File: src/rtl/shader_sequencer_pkg.sv
// Shared definitions for the shader sequencer: shader ids, default program count,
// FSM state encoding and the fade weight ceiling.
package shader_sequencer_pkg;

  localparam logic [3:0] SHADER_HGRAD   = 4'd0;
  localparam logic [3:0] SHADER_VGRAD   = 4'd1;
  localparam logic [3:0] SHADER_RADIAL  = 4'd2;
  localparam logic [3:0] SHADER_CHECKER = 4'd3;
  localparam logic [3:0] SHADER_SINE    = 4'd4;
  localparam logic [3:0] SHADER_SPIRAL  = 4'd5;

  localparam int NUM_SHADERS_DEF = 6;

  localparam logic [3:0] BLEND_MAX = 4'd15;

  typedef enum logic {
    ST_HOLD = 1'b0,
    ST_FADE = 1'b1
  } seq_state_t;

  // Wraps the last program back to program 0.
  function automatic logic [3:0] next_shader(input logic [3:0] cur, input int num);
    return (int'(cur) >= num - 1) ? 4'd0 : cur + 4'd1;
  endfunction

endpackage

File: src/rtl/shader_sequencer_btn_debounce.sv
// Raw active-low button -> 2-flop synchronizer -> debounced level -> 1-cycle press pulse.
// Pulse fires DEBOUNCE_CYCLES+2 cycles after a clean falling edge; releases are silent.
module btn_debounce #(
  parameter int DEBOUNCE_CYCLES = 250000
) (
  input  logic clk,
  input  logic rst_n,
  input  logic btn_n,
  output logic press
);

  localparam int CW = $clog2(DEBOUNCE_CYCLES + 1);
  localparam logic [CW-1:0] CNT_LAST = CW'(DEBOUNCE_CYCLES - 1);

  logic          sync1;
  logic          sync2;
  logic          level;
  logic [CW-1:0] cnt;

  // cnt counts consecutive synchronized samples that disagree with the accepted level.
  always_ff @(posedge clk or negedge rst_n) begin
    if (!rst_n) begin
      sync1 <= 1'b1;
      sync2 <= 1'b1;
      level <= 1'b1;
      cnt   <= '0;
      press <= 1'b0;
    end else begin
      sync1 <= btn_n;
      sync2 <= sync1;
      press <= 1'b0;
      if (sync2 == level) begin
        cnt <= '0;
      end else if (cnt == CNT_LAST) begin
        level <= sync2;
        cnt   <= '0;
        press <= ~sync2;
      end else begin
        cnt <= cnt + 1'b1;
      end
    end
  end

endmodule

File: src/rtl/shader_sequencer.sv
// Frame-synchronous shader program sequencer with 16-frame cross-fade and two debounced buttons.
// All outputs are registered and change only on the cycle after frame_start (auto_mode: after a mode press).
module shader_sequencer
  import shader_sequencer_pkg::*;
#(
  parameter int NUM_SHADERS       = NUM_SHADERS_DEF,
  parameter int FRAMES_PER_SHADER = 30,
  parameter int DEBOUNCE_CYCLES   = 250000
) (
  input  logic       clk,
  input  logic       rst_n,
  input  logic       btn_next_n,
  input  logic       btn_mode_n,
  input  logic       frame_start,
  output logic [3:0] shader_select,
  output logic [3:0] shader_next,
  output logic [3:0] blend,
  output logic       auto_mode,
  output logic       fading
);

  localparam int DW = $clog2(FRAMES_PER_SHADER + 1);
  localparam logic [DW-1:0] DWELL_LAST = DW'(FRAMES_PER_SHADER - 1);

  logic          next_press;
  logic          mode_press;
  seq_state_t    state;
  logic [DW-1:0] dwell;
  logic          pending;

  logic          auto_nxt;
  logic [DW-1:0] dwell_base;
  logic          pend_nxt;
  logic          fade_go;

  btn_debounce #(.DEBOUNCE_CYCLES(DEBOUNCE_CYCLES)) u_next_db (
    .clk   (clk),
    .rst_n (rst_n),
    .btn_n (btn_next_n),
    .press (next_press)
  );

  btn_debounce #(.DEBOUNCE_CYCLES(DEBOUNCE_CYCLES)) u_mode_db (
    .clk   (clk),
    .rst_n (rst_n),
    .btn_n (btn_mode_n),
    .press (mode_press)
  );

  // A coincident mode press is applied before the dwell test, so the test sees the cleared dwell.
  always_comb begin
    auto_nxt   = auto_mode ^ mode_press;
    dwell_base = mode_press ? '0 : dwell;
    pend_nxt   = pending | next_press;
    fade_go    = pend_nxt | (auto_nxt & (dwell_base == DWELL_LAST));
  end

  always_ff @(posedge clk or negedge rst_n) begin
    if (!rst_n) begin
      state         <= ST_HOLD;
      shader_select <= 4'd0;
      shader_next   <= 4'd0;
      blend         <= 4'd0;
      fading        <= 1'b0;
      auto_mode     <= 1'b1;
      dwell         <= '0;
      pending       <= 1'b0;
    end else begin
      auto_mode <= auto_nxt;
      pending   <= pend_nxt;
      dwell     <= dwell_base;
      case (state)
        ST_HOLD: begin
          if (frame_start) begin
            if (fade_go) begin
              state       <= ST_FADE;
              shader_next <= next_shader(shader_select, NUM_SHADERS);
              blend       <= 4'd1;
              fading      <= 1'b1;
              pending     <= 1'b0;
              dwell       <= '0;
            end else if (auto_nxt && (dwell_base != DWELL_LAST)) begin
              dwell <= dwell_base + 1'b1;
            end
          end
        end
        ST_FADE: begin
          if (frame_start) begin
            if (blend == BLEND_MAX) begin
              state         <= ST_HOLD;
              shader_select <= shader_next;
              blend         <= 4'd0;
              fading        <= 1'b0;
              dwell         <= '0;
            end else begin
              blend <= blend + 4'd1;
            end
          end
        end
      endcase
    end
  end

endmodule

File: config.mk
export PLATFORM = asap7
export DESIGN_NAME = shader_sequencer
export DESIGN_NICKNAME = d
export VERILOG_FILES = /design/src/rtl/shader_sequencer_pkg.sv /design/src/rtl/shader_sequencer_btn_debounce.sv /design/src/rtl/shader_sequencer.sv
export SDC_FILE = /design/constraint.sdc
export NUM_CORES = 1
export LEC_CHECK = 0
export ABC_AREA = 1
export BUFFER_PORTS_ARGS = -buffer_cell BUFx2_ASAP7_75t_R
export CAP_MARGIN = 20
export CORE_AREA = 1 1 11.9 12.1
export CORNER = WC
export DETAILED_ROUTE_END_ITERATION = 10
export DIE_AREA = 0 0 12.9 13.1
export PLACE_DENSITY = 0.62
export RECOVER_POWER = 50
export SYNTH_ARGS = -nofsm -noshare
export SYNTH_HDL_FRONTEND = slang
export SYNTH_HIERARCHICAL = 1
export SYNTH_MINIMUM_KEEP_SIZE = 0
export SYNTH_SLANG_ARGS = --single-unit
File: constraint.sdc
# times in ps, capacitances in fF
create_clock -name clk -period 1310 [get_ports clk]
set_clock_uncertainty 15 [all_clocks]
set_input_delay 131 -clock clk [delete_from_list [all_inputs] [get_ports clk]]
set_output_delay 131 -clock clk [all_outputs]
set_load 2 [all_outputs]
== Yosys cells after proc, flatten, opt, wreduce, memory -nomap -nowiden ==
Cells that the tools add are included.
Storage, ports and cells
  bits in registers: 65
  input port bits: 5
  word-level logic and storage cells: 85
Cells by class
  $add $sub $neg: 5
  $lt $le $gt $ge: 1
  equality and inequality tests: 11
  multiplexer cells: 34
  bitwise operators: 9
  reductions and logical operators: 7
Operators with widths (count)
  $mux W18: 4
  $add A18 B1 Y18 const B: 2
  $eq A18 B18 Y1 const B: 2
  $mux W5: 6
  $mux W4: 5
  $mux W1: 15
  $pmux W5 S2: 1
  $reduce_and A3 Y1: 3
  $add A4 B1 Y4 const B: 2
  $pmux W4 S2: 1
  $ne A2 B2 Y1 const B: 3
  $add A5 B1 Y5 const B: 1
  $eq A5 B5 Y1 const B: 1
  $ne A5 B5 Y1 const B: 1
  $not A1 Y1: 5
  $eq A4 B4 Y1 const B: 1
  $ge A4 B3 Y1 const B: 1
  $pmux W1 S2: 2
  $reduce_and A2 Y1: 2
  $reduce_and A4 Y1: 1
  $eq A1 B1 Y1: 2
  $ne A2 B1 Y1 const B: 1
  $or A1 B1 Y1: 2
  $and A1 B1 Y1: 1
  2 further kinds: 2

== Logic depth before layout (Yosys ltp) ==
Gate-level depths: netlist of run 1.
  depth after elaboration: 7
  mapped depth: 9

== By module ==
The synthesis of run 1 kept the hierarchy.
Modules (own cells, without submodules)
  btn_debounce: times used 2, cells each 123, area an instance 17.161 um^2
  shader_sequencer: times used 1, cells each 141, area an instance 18.721 um^2

== Least setup slack after synthesis of run 1 ==
OpenSTA, ideal clock, no wires.
  path kind: flip-flop to flip-flop
  start: register u_mode_db.press
  end: register blend[2]
  library setup time: 35.9 ps
  arrival time: 400.6 ps
  slack: 858.5 ps
  cell stages (with the launch flop): 10
  period minus slack after synthesis: 451.5 ps
  cells stage by stage: DFFASRHQNx1 -> INVx1 -> BUFx12f -> NOR2x2 -> NAND2x2 -> NOR2x1 -> AOI21x1 -> AND2x2 -> NAND2x1 -> NAND2x1
Between the ends
  word-level cells in the longest chain between the ends: 6
  elaborated cells between the ends (all ways): 7
Ends and longest elaborated chain
  start: declaration: RTL line shader_sequencer_btn_debounce.sv:9  | output logic press
  start signal: assignment: RTL line shader_sequencer_btn_debounce.sv:37  | press <= ~sync2;
  $mux W5: RTL line shader_sequencer.sv:53  | dwell_base = mode_press ? '0 : dwell;
  $eq A5 B5 Y1: RTL line shader_sequencer.sv:55  | fade_go = pend_nxt | (auto_nxt & (dwell_base == DWELL_LAST));
  $and A1 B1 Y1 (*): RTL line shader_sequencer.sv:55
  $or A1 B1 Y1 (*): RTL line shader_sequencer.sv:55
  $ne A2 B2 Y1 (no source line) (*)
  $reduce_and A3 Y1 (no source line) (*)
  end signal: assignment: RTL line shader_sequencer.sv:96  | blend <= blend + 4'd1;
  end: declaration: RTL line shader_sequencer.sv:17  | output logic [3:0] blend,
Every way passes the cells marked *; elsewhere a longest branch is shown, timed or not.
A chain may end at the register's enable or synchronous reset.

== Final worst setup path of run 1 ==
  start: register u_mode_db.press
  end: register blend[1]
The elaborated chain is that of the path after synthesis.

==> impl_results.md, run 1 <==
- TritonCTS clock tree: done
- Site Rows: 40
- Initial Utilization: 0.452
- Vias per std cell: 5.97
- Antenna Cells: 0
- Setup crit start kind: flip-flop
- Die area: 169 um^2
- Worst-Skew Late Latency: 89 ps
- CP max FO: 10
- Overall Global Routing Usage: 0.0652
- Hold depth: 1
- Vias in the first global route: 3254
- Largest net degree at the start of global routing: 41
- Seq/Total Area, Yosys: 0.450
- Part of the cycle the worst path needs: 0.412
- DRC: 0
- Total CTS buffers: 9
- Clock transition at the registers of the reported paths: 32 ps
- Fillers: 652
- # nets final: 477
- Setup_tns: 0 ps
- Crit path required time: 1354 ps
- WP data arrival: 584 ps
- Min-Delay Endpoint: u_next_db/sync1$_DFF_PN1_
- Num Clock Sinks: 63
- Commonest non-fill, non-tap cells in the layout: DFFASRHQNx1, TIEHIx1, INVx1, NAND2x1, NOR2x1
- Remaining Overflow, GRT: 0
- Area occupied by multi-input gates: 25.4 um^2
- Largest family of logic cells by synthesized area: simple AND/OR/NAND/NOR gates
- Setup Viol. Count Final: 0
- Hold Crit Start: btn_next_n
- Finished Core Util: 0.518
- Unique masters post-synth: 27
- Routed WL: 819 um
- First-pass GRT wire length: 1430 um
- CP top delay family: simple AND/OR/NAND/NOR gates
- Buffers & Inverters on Critical Path: 1
- Simple-gate share of the synthesized area: 0.322
- Yosys warning total: 34
- H-tree depth: 3
- Static leakage: 573 nW
- Clock Tree Root: BUFx4
- Min-delay worst type: input pin to flip-flop
- First DRT Iteration DRCs: 43
- Final Hold Viols: 0
- Pwr/cell area: 1740 nW/um^2
- FF-to-FF End: blend[1]$_DFFE_PN0P_
- Peak VDD IR: 1.21 mV
- Final HPWL DP: 623 um
- Post_cts resized: 0
- Core ar.: 117 um^2
- R2R setup slack: 770 ps
- Share of layout cells above drive strength 1: 0.195
- RSZ-0062 raised after global routing: no
- Crit path launch: u_mode_db/press$_DFF_PN0_
- Crit path cell chain: INVx1 > NOR2x2 > NAND2x2 > NOR2x1 > AOI21x1 > AND2x2 > NAND2x1 > NAND2x1
- Total power draw: 0.106 mW
- Reg-to-Reg Start: u_mode_db/press$_DFF_PN0_
- GPL Wtd Cong: 0.534
- Adder-cell area share of the yosys netlist: 0
- CTS Buffer Depth: 2
- Area growth syn-to-layout: 14.4%
- Setup repair bufs after CTS: 0
- Highest Clock Rate: 1850 MHz
- Syn avg cell area: 0.137 um^2
- Yosys reg bits: 63
- Worst setup EP type: flip-flop
- Worst path max stage delay: 88 ps
- Die outline width: 12.9 um
- Most used cell, CP: NAND2x1
- Complex-gate fraction of the synthesized area: 0.138
- FF/Latch Area: 23.9 um^2
- Worst slew pin tran: 278 ps
- I/O Buffers: 16
- Maximum capacitance violations: 0
- Post-Synthesis Cell Area: 53.0 um^2
- Setup CP Type: flip-flop to flip-flop
- Tmin final: 540 ps
- Vias: 3317
- Antenna Nets Post-Route: 0
- Final Max Tran Viols: 0
- Status: completed
- Cells on worst reg2reg path: 8
- # hold bufs at CTS: 0
- Detailed Routing Iterations Pass 1: 3
- Slowest stage cell, crit path: DFFASRHQNx1
- DR WL/cell: 1.47 um
- # IOs: 19
- Syn Inst Count: 387
- Chip Height: 13.1 um
- Post-synthesis xor/xnor area fraction: 0.0181
- Slew HR: 0.132
==> kinds of logic (layout without fill, tap and decap cells) <==
kind of cell	after synthesis	in the layout
AOI/OAI and AO/OA	69	69
xor gates and xnor gates	6	6
buffers and inverters	71	99
DFF	63	63
other	4	65
and+or+nand+nor	174	174
==> how the worst max path moves through the flow <==
stage | depth (start not counted) | to | slack, ps
after global routing | 8 | blend[0]$_DFFE_PN0P_ | 744
final | 8 | blend[1]$_DFFE_PN0P_ | 770
after floorplan | 9 | blend[2]$_DFFE_PN0P_ | 858
after CTS | 8 | blend[1]$_DFFE_PN0P_ | 765
after global placement | 8 | blend[1]$_DFFE_PN0P_ | 779
after detailed placement | 8 | blend[1]$_DFFE_PN0P_ | 771
==> Yosys cell counts <==
| cell | instances | area [um^2] |
|---|---|---|
| AND2x2 | 18 | 1.57 |
| AND3x1 | 27 | 2.36 |
| AND3x2 | 4 | 0.408 |
| AND4x1 | 4 | 0.408 |
| AO21x1 | 19 | 1.66 |
| AOI21x1 | 20 | 2.33 |
| AOI22x1 | 1 | 0.146 |
| BUFx12f | 1 | 0.262 |
| BUFx2 | 3 | 0.219 |
| DFFASRHQNx1 | 63 | 23.9 |
| INVx1 | 61 | 2.67 |
| INVx2 | 2 | 0.117 |
| INVx3 | 2 | 0.146 |
| INVx4 | 2 | 0.175 |
| NAND2x1 | 46 | 4.02 |
| NAND2x2 | 7 | 1.02 |
| NAND3x1 | 9 | 1.44 |
| NOR2x1 | 38 | 3.32 |
| NOR2x2 | 7 | 1.02 |
| NOR3x1 | 4 | 0.642 |
| OA21x2 | 13 | 1.33 |
| OAI21x1 | 16 | 1.87 |
| OR3x1 | 10 | 0.875 |
| TIEHIx1 | 3 | 0.131 |
| TIELOx1 | 1 | 0.0437 |
| XNOR2x2 | 4 | 0.642 |
| XOR2x2 | 2 | 0.321 |
==> stage by stage <==
stage               instances  setup slack [ps]  instance area, um^2  hold slack (ps)
CTS                       556               765                 60.7             21.2
finish                    556               770                 60.7             24.6
floorplan                 448               858                 55.7             52.2
global route              556               744                 60.7             18.4
global placement          541               779                 58.8             57.7
detailed placement        541               771                 58.8             56.8
==> area by class of cell <==
class,count,area share
Timing Repair Buffer,17,0.0204
Inverter,67,0.0512
Tie cell,65,0.0469
Tap cell,80,0.0385
Multi-Input combinational cell,249,0.419
Clock buffer,14,0.0293
Sequential cell,63,0.394
Clock inverter,1,0.00144
==> report_power, final <==
part	total (mW)	internal, mW	switching [mW]
registers	0.0408	0.0357	0.00494
logic	0.0294	0.0123	0.0167
clock network	0.0357	0.0200	0.0156
total	0.106	0.0680	0.0373
==> state kept, by name, indices dropped and copies added, names as in the netlist, 3 cells and up <==
signal,count
blend,4
dwell,5
shader_next,3
shader_select,3
u_mode_db/cnt,18
u_next_db/cnt,18
==> worst register-to-register path: cells and delay by family (launching register included) <==
| family | cells | stage delay [ps] |
|---|---|---|
| DFF | 1 | 88 |
| buffers and inverters | 1 | 78 |
| AOI/OAI and AO/OA | 1 | 85 |
| and+or+nand+nor | 6 | 245 |
==> metal layers <==
| layer | global-route usage | routed length [um] | vias up | part of all wire |
|---|---|---|---|---|
| M4 | 0.0149 | 50 | 21 | 0.061 |
| M3 | 0.132 | 408 | 117 | 0.50 |
| M5 | 0.0239 | 20 | 0 | 0.024 |
| M1 | - | - | 1325 | - |
| M2 | 0.149 | 340 | 1854 | 0.42 |
| M7 | 0 | 0 | - | 0 |
| M6 | 0 | 0 | 0 | 0 |
Power figures use the tool's default switching activity.
==> run 2, diff against run 1 <==
==> constraint.sdc (replaced) <==
# times in ps, capacitances in fF
create_clock -name clk -period 504 [get_ports clk]
set_clock_uncertainty 15 [all_clocks]
set_input_delay 50.4 -clock clk [delete_from_list [all_inputs] [get_ports clk]]
set_output_delay 50.4 -clock clk [all_outputs]
set_load 2 [all_outputs]
==> impl_results.md, run 2 (same netlist as run 1, synthesis figures left out) <==
- Crit path cell chain: INVx1 > NAND3x1 > NOR2x1 > AOI21x1 > BUFx2 > AOI21x1 > OAI21x1 (was INVx1 > NOR2x2 > NAND2x2 > NOR2x1 > AOI21x1 > AND2x2 > NAND2x1 > NAND2x1)
- Post-DP Area: 59.2 um^2 (was 58.8 um^2)
- FF/Latch Area: 23.9 um^2 (unchanged)
- Fin area: 61.9 um^2 (was 60.7 um^2)
- CTS Buffer Depth: 2 (unchanged)
- Highest Clock Rate: 2340 MHz (was 1850 MHz)
- Site Rows: 40 (unchanged)
- Clock transition at the registers of the reported paths: 35 ps (was 32 ps)
- Static leakage: 594 nW (was 573 nW)
- Final Hold Viols: 0 (unchanged)
- Vias in the first global route: 3263 (was 3254)
- Status: completed (unchanged)
- Chip Height: 13.1 um (unchanged)
- Pwr/cell area: 4470 nW/um^2 (was 1740 nW/um^2)
- Antenna Nets Post-Route: 0 (unchanged)
- Worst path max stage delay: 117 ps (was 88 ps)
- Final Max Tran Viols: 0 (unchanged)
- First DRT Iteration DRCs: 56 (was 43)
- Part of the cycle the worst path needs: 0.849 (was 0.412)
- Detailed Routing Iterations Pass 1: 4 (was 3)
- Setup crit start kind: flip-flop (unchanged)
- H-tree depth: 3 (unchanged)
- Worst setup EP type: flip-flop (unchanged)
- Largest net degree at the start of global routing: 24 (was 41)
- CP max FO: 6 (was 10)
- Core ar.: 117 um^2 (unchanged)
- Peak VDD IR: 3.49 mV (was 1.21 mV)
- Min-delay worst type: input pin to flip-flop (unchanged)
- WP data arrival: 471 ps (was 584 ps)
- First-pass GRT wire length: 1460 um (was 1430 um)
- Die outline width: 12.9 um (unchanged)
- Largest regs: u_mode_db/cnt x18, u_next_db/cnt x18, dwell x5 (unchanged)
- Slowest stage cell, crit path: DFFASRHQNx1 (unchanged)
- # nets final: 494 (was 477)
- Area occupied by multi-input gates: 25.4 um^2 (unchanged)
- Die area: 169 um^2 (unchanged)
- Routed WL: 849 um (was 819 um)
- # IOs: 19 (unchanged)
- CP top delay family: flip-flops (was simple AND/OR/NAND/NOR gates)
- Num Clock Sinks: 63 (unchanged)
- Vias per std cell: 5.96 (was 5.97)
- Antenna Cells: 0 (unchanged)
- TritonCTS clock tree: done (unchanged)
- Remaining Overflow, GRT: 0 (unchanged)
- Overall Global Routing Usage: 0.0660 (was 0.0652)
- Worst slew pin tran: 163 ps (was 278 ps)
- Slew HR: 0.491 (was 0.132)
- Fillers: 665 (was 652)
- GPL Wtd Cong: 0.542 (was 0.534)
- Final HPWL DP: 640 um (was 623 um)
- Commonest non-fill, non-tap cells in the layout: DFFASRHQNx1, TIEHIx1, INVx1, NAND2x1, NOR2x1 (unchanged)
- Share of layout cells above drive strength 1: 0.223 (was 0.195)
- Tmin final: 428 ps (was 540 ps)
- Vias: 3414 (was 3317)
- DRC: 0 (unchanged)
- Clock Tree Root: BUFx4 (unchanged)
- Total CTS buffers: 9 (unchanged)
- DR WL/cell: 1.48 um (was 1.47 um)
- Crit path required time: 547 ps (was 1354 ps)
- Buffers & Inverters on Critical Path: 2 (was 1)
- Most used cell, CP: AOI21x1 (was NAND2x1)
- Initial Utilization: 0.452 (unchanged)
- Maximum capacitance violations: 0 (unchanged)
- Setup_tns: 0 ps (unchanged)
- Worst-Skew Late Latency: 91 ps (was 89 ps)
- Setup CP Type: flip-flop to flip-flop (unchanged)
- Area growth syn-to-layout: 16.7% (was 14.4%)
- Setup Viol. Count Final: 0 (unchanged)
- I/O Buffers: 16 (unchanged)
- RSZ-0062 raised after global routing: no (unchanged)
## run 2: changes by cell type in the layout (fill, tap and decap cells not counted)
cell	previous run	this run
BUFx2	18	35
BUFx10	3	4
BUFx8	1	0
INVx3	2	3
INVx4	3	2
## run 2: per-layer routing
layer  wire length [um]  vias to the layer above  track usage  share of wire
M1                    -                     1359            -              -
M4                   40                       17       0.0180          0.047
M2                  365                     1949        0.154           0.43
M7                    0                        -            0              0
M6                    0                        0            0              0
M5                   16                        0       0.0199          0.019
M3                  426                       89        0.132           0.50
## run 2: tightest hold or removal path, cell delays in order
cell and delay, ps:
BUFx2 19, BUFx2 32, BUFx2 30, AOI22x1 14
## run 2: power breakdown
part	switching [mW]	internal, mW	leakage, nW
combinational	0.0443	0.0335	435
clock	0.0409	0.0531	33.8
sequential	0.0117	0.0927	125
total	0.0968	0.179	594
## run 2: area by class of cell
class                   count  area share
flip-flops and latches     63       0.386
clock buffers              14      0.0292
multi-input cells         249       0.410
tie cells                  65      0.0459
repair buffers             34      0.0400
clock inverters             1     0.00118
inverters                  67      0.0502
well taps                  80      0.0377
## run 2: path summary, 6_finish.rpt
| kind | slack [ps] | to | startpoint | depth (start not counted) |
|---|---|---|---|---|
| worst min-delay path | 21 | pending$_DFF_PN0_ | frame_start | 4 |
| min in group asynchronous | 26 | u_next_db/level$_DFFE_PN1P_ | rst_n | 4 |
| worst max register to register | 76 | fading$_DFFE_PN0P_ | dwell[3]$_DFF_PN0_ | 7 |
| worst max-delay path | 76 | fading$_DFFE_PN0P_ | dwell[3]$_DFF_PN0_ | 7 |
| max in group asynchronous | 312 | u_next_db/cnt[10]$_DFF_PN0_ | rst_n | 5 |
| worst min register to register | 56 | u_mode_db/sync2$_DFF_PN1_ | u_mode_db/sync1$_DFF_PN1_ | 1 |
## run 2: what timing repair did
item | CTS | global route
setup buffers | 0 | 0
hold buffers | 12 | 0
gates resized for setup | 0 | 0
hold endpoints to repair | 32 | 0
## run 2: stage by stage
step	hold WS [ps]	setup WS [ps]	power [mW]	util	instances
3_3_place_gp	42.2	82.5	0.183	0.505	546
6_report	20.7	76.3	0.277	0.528	573
5_1_grt	17.9	55.3	0.287	0.528	573
4_1_cts	12.4	74.2	0.278	0.528	573
3_5_place_dp	42.4	75.2	0.184	0.505	546
2_1_floorplan	-7.44	52.5	0.164	-	448
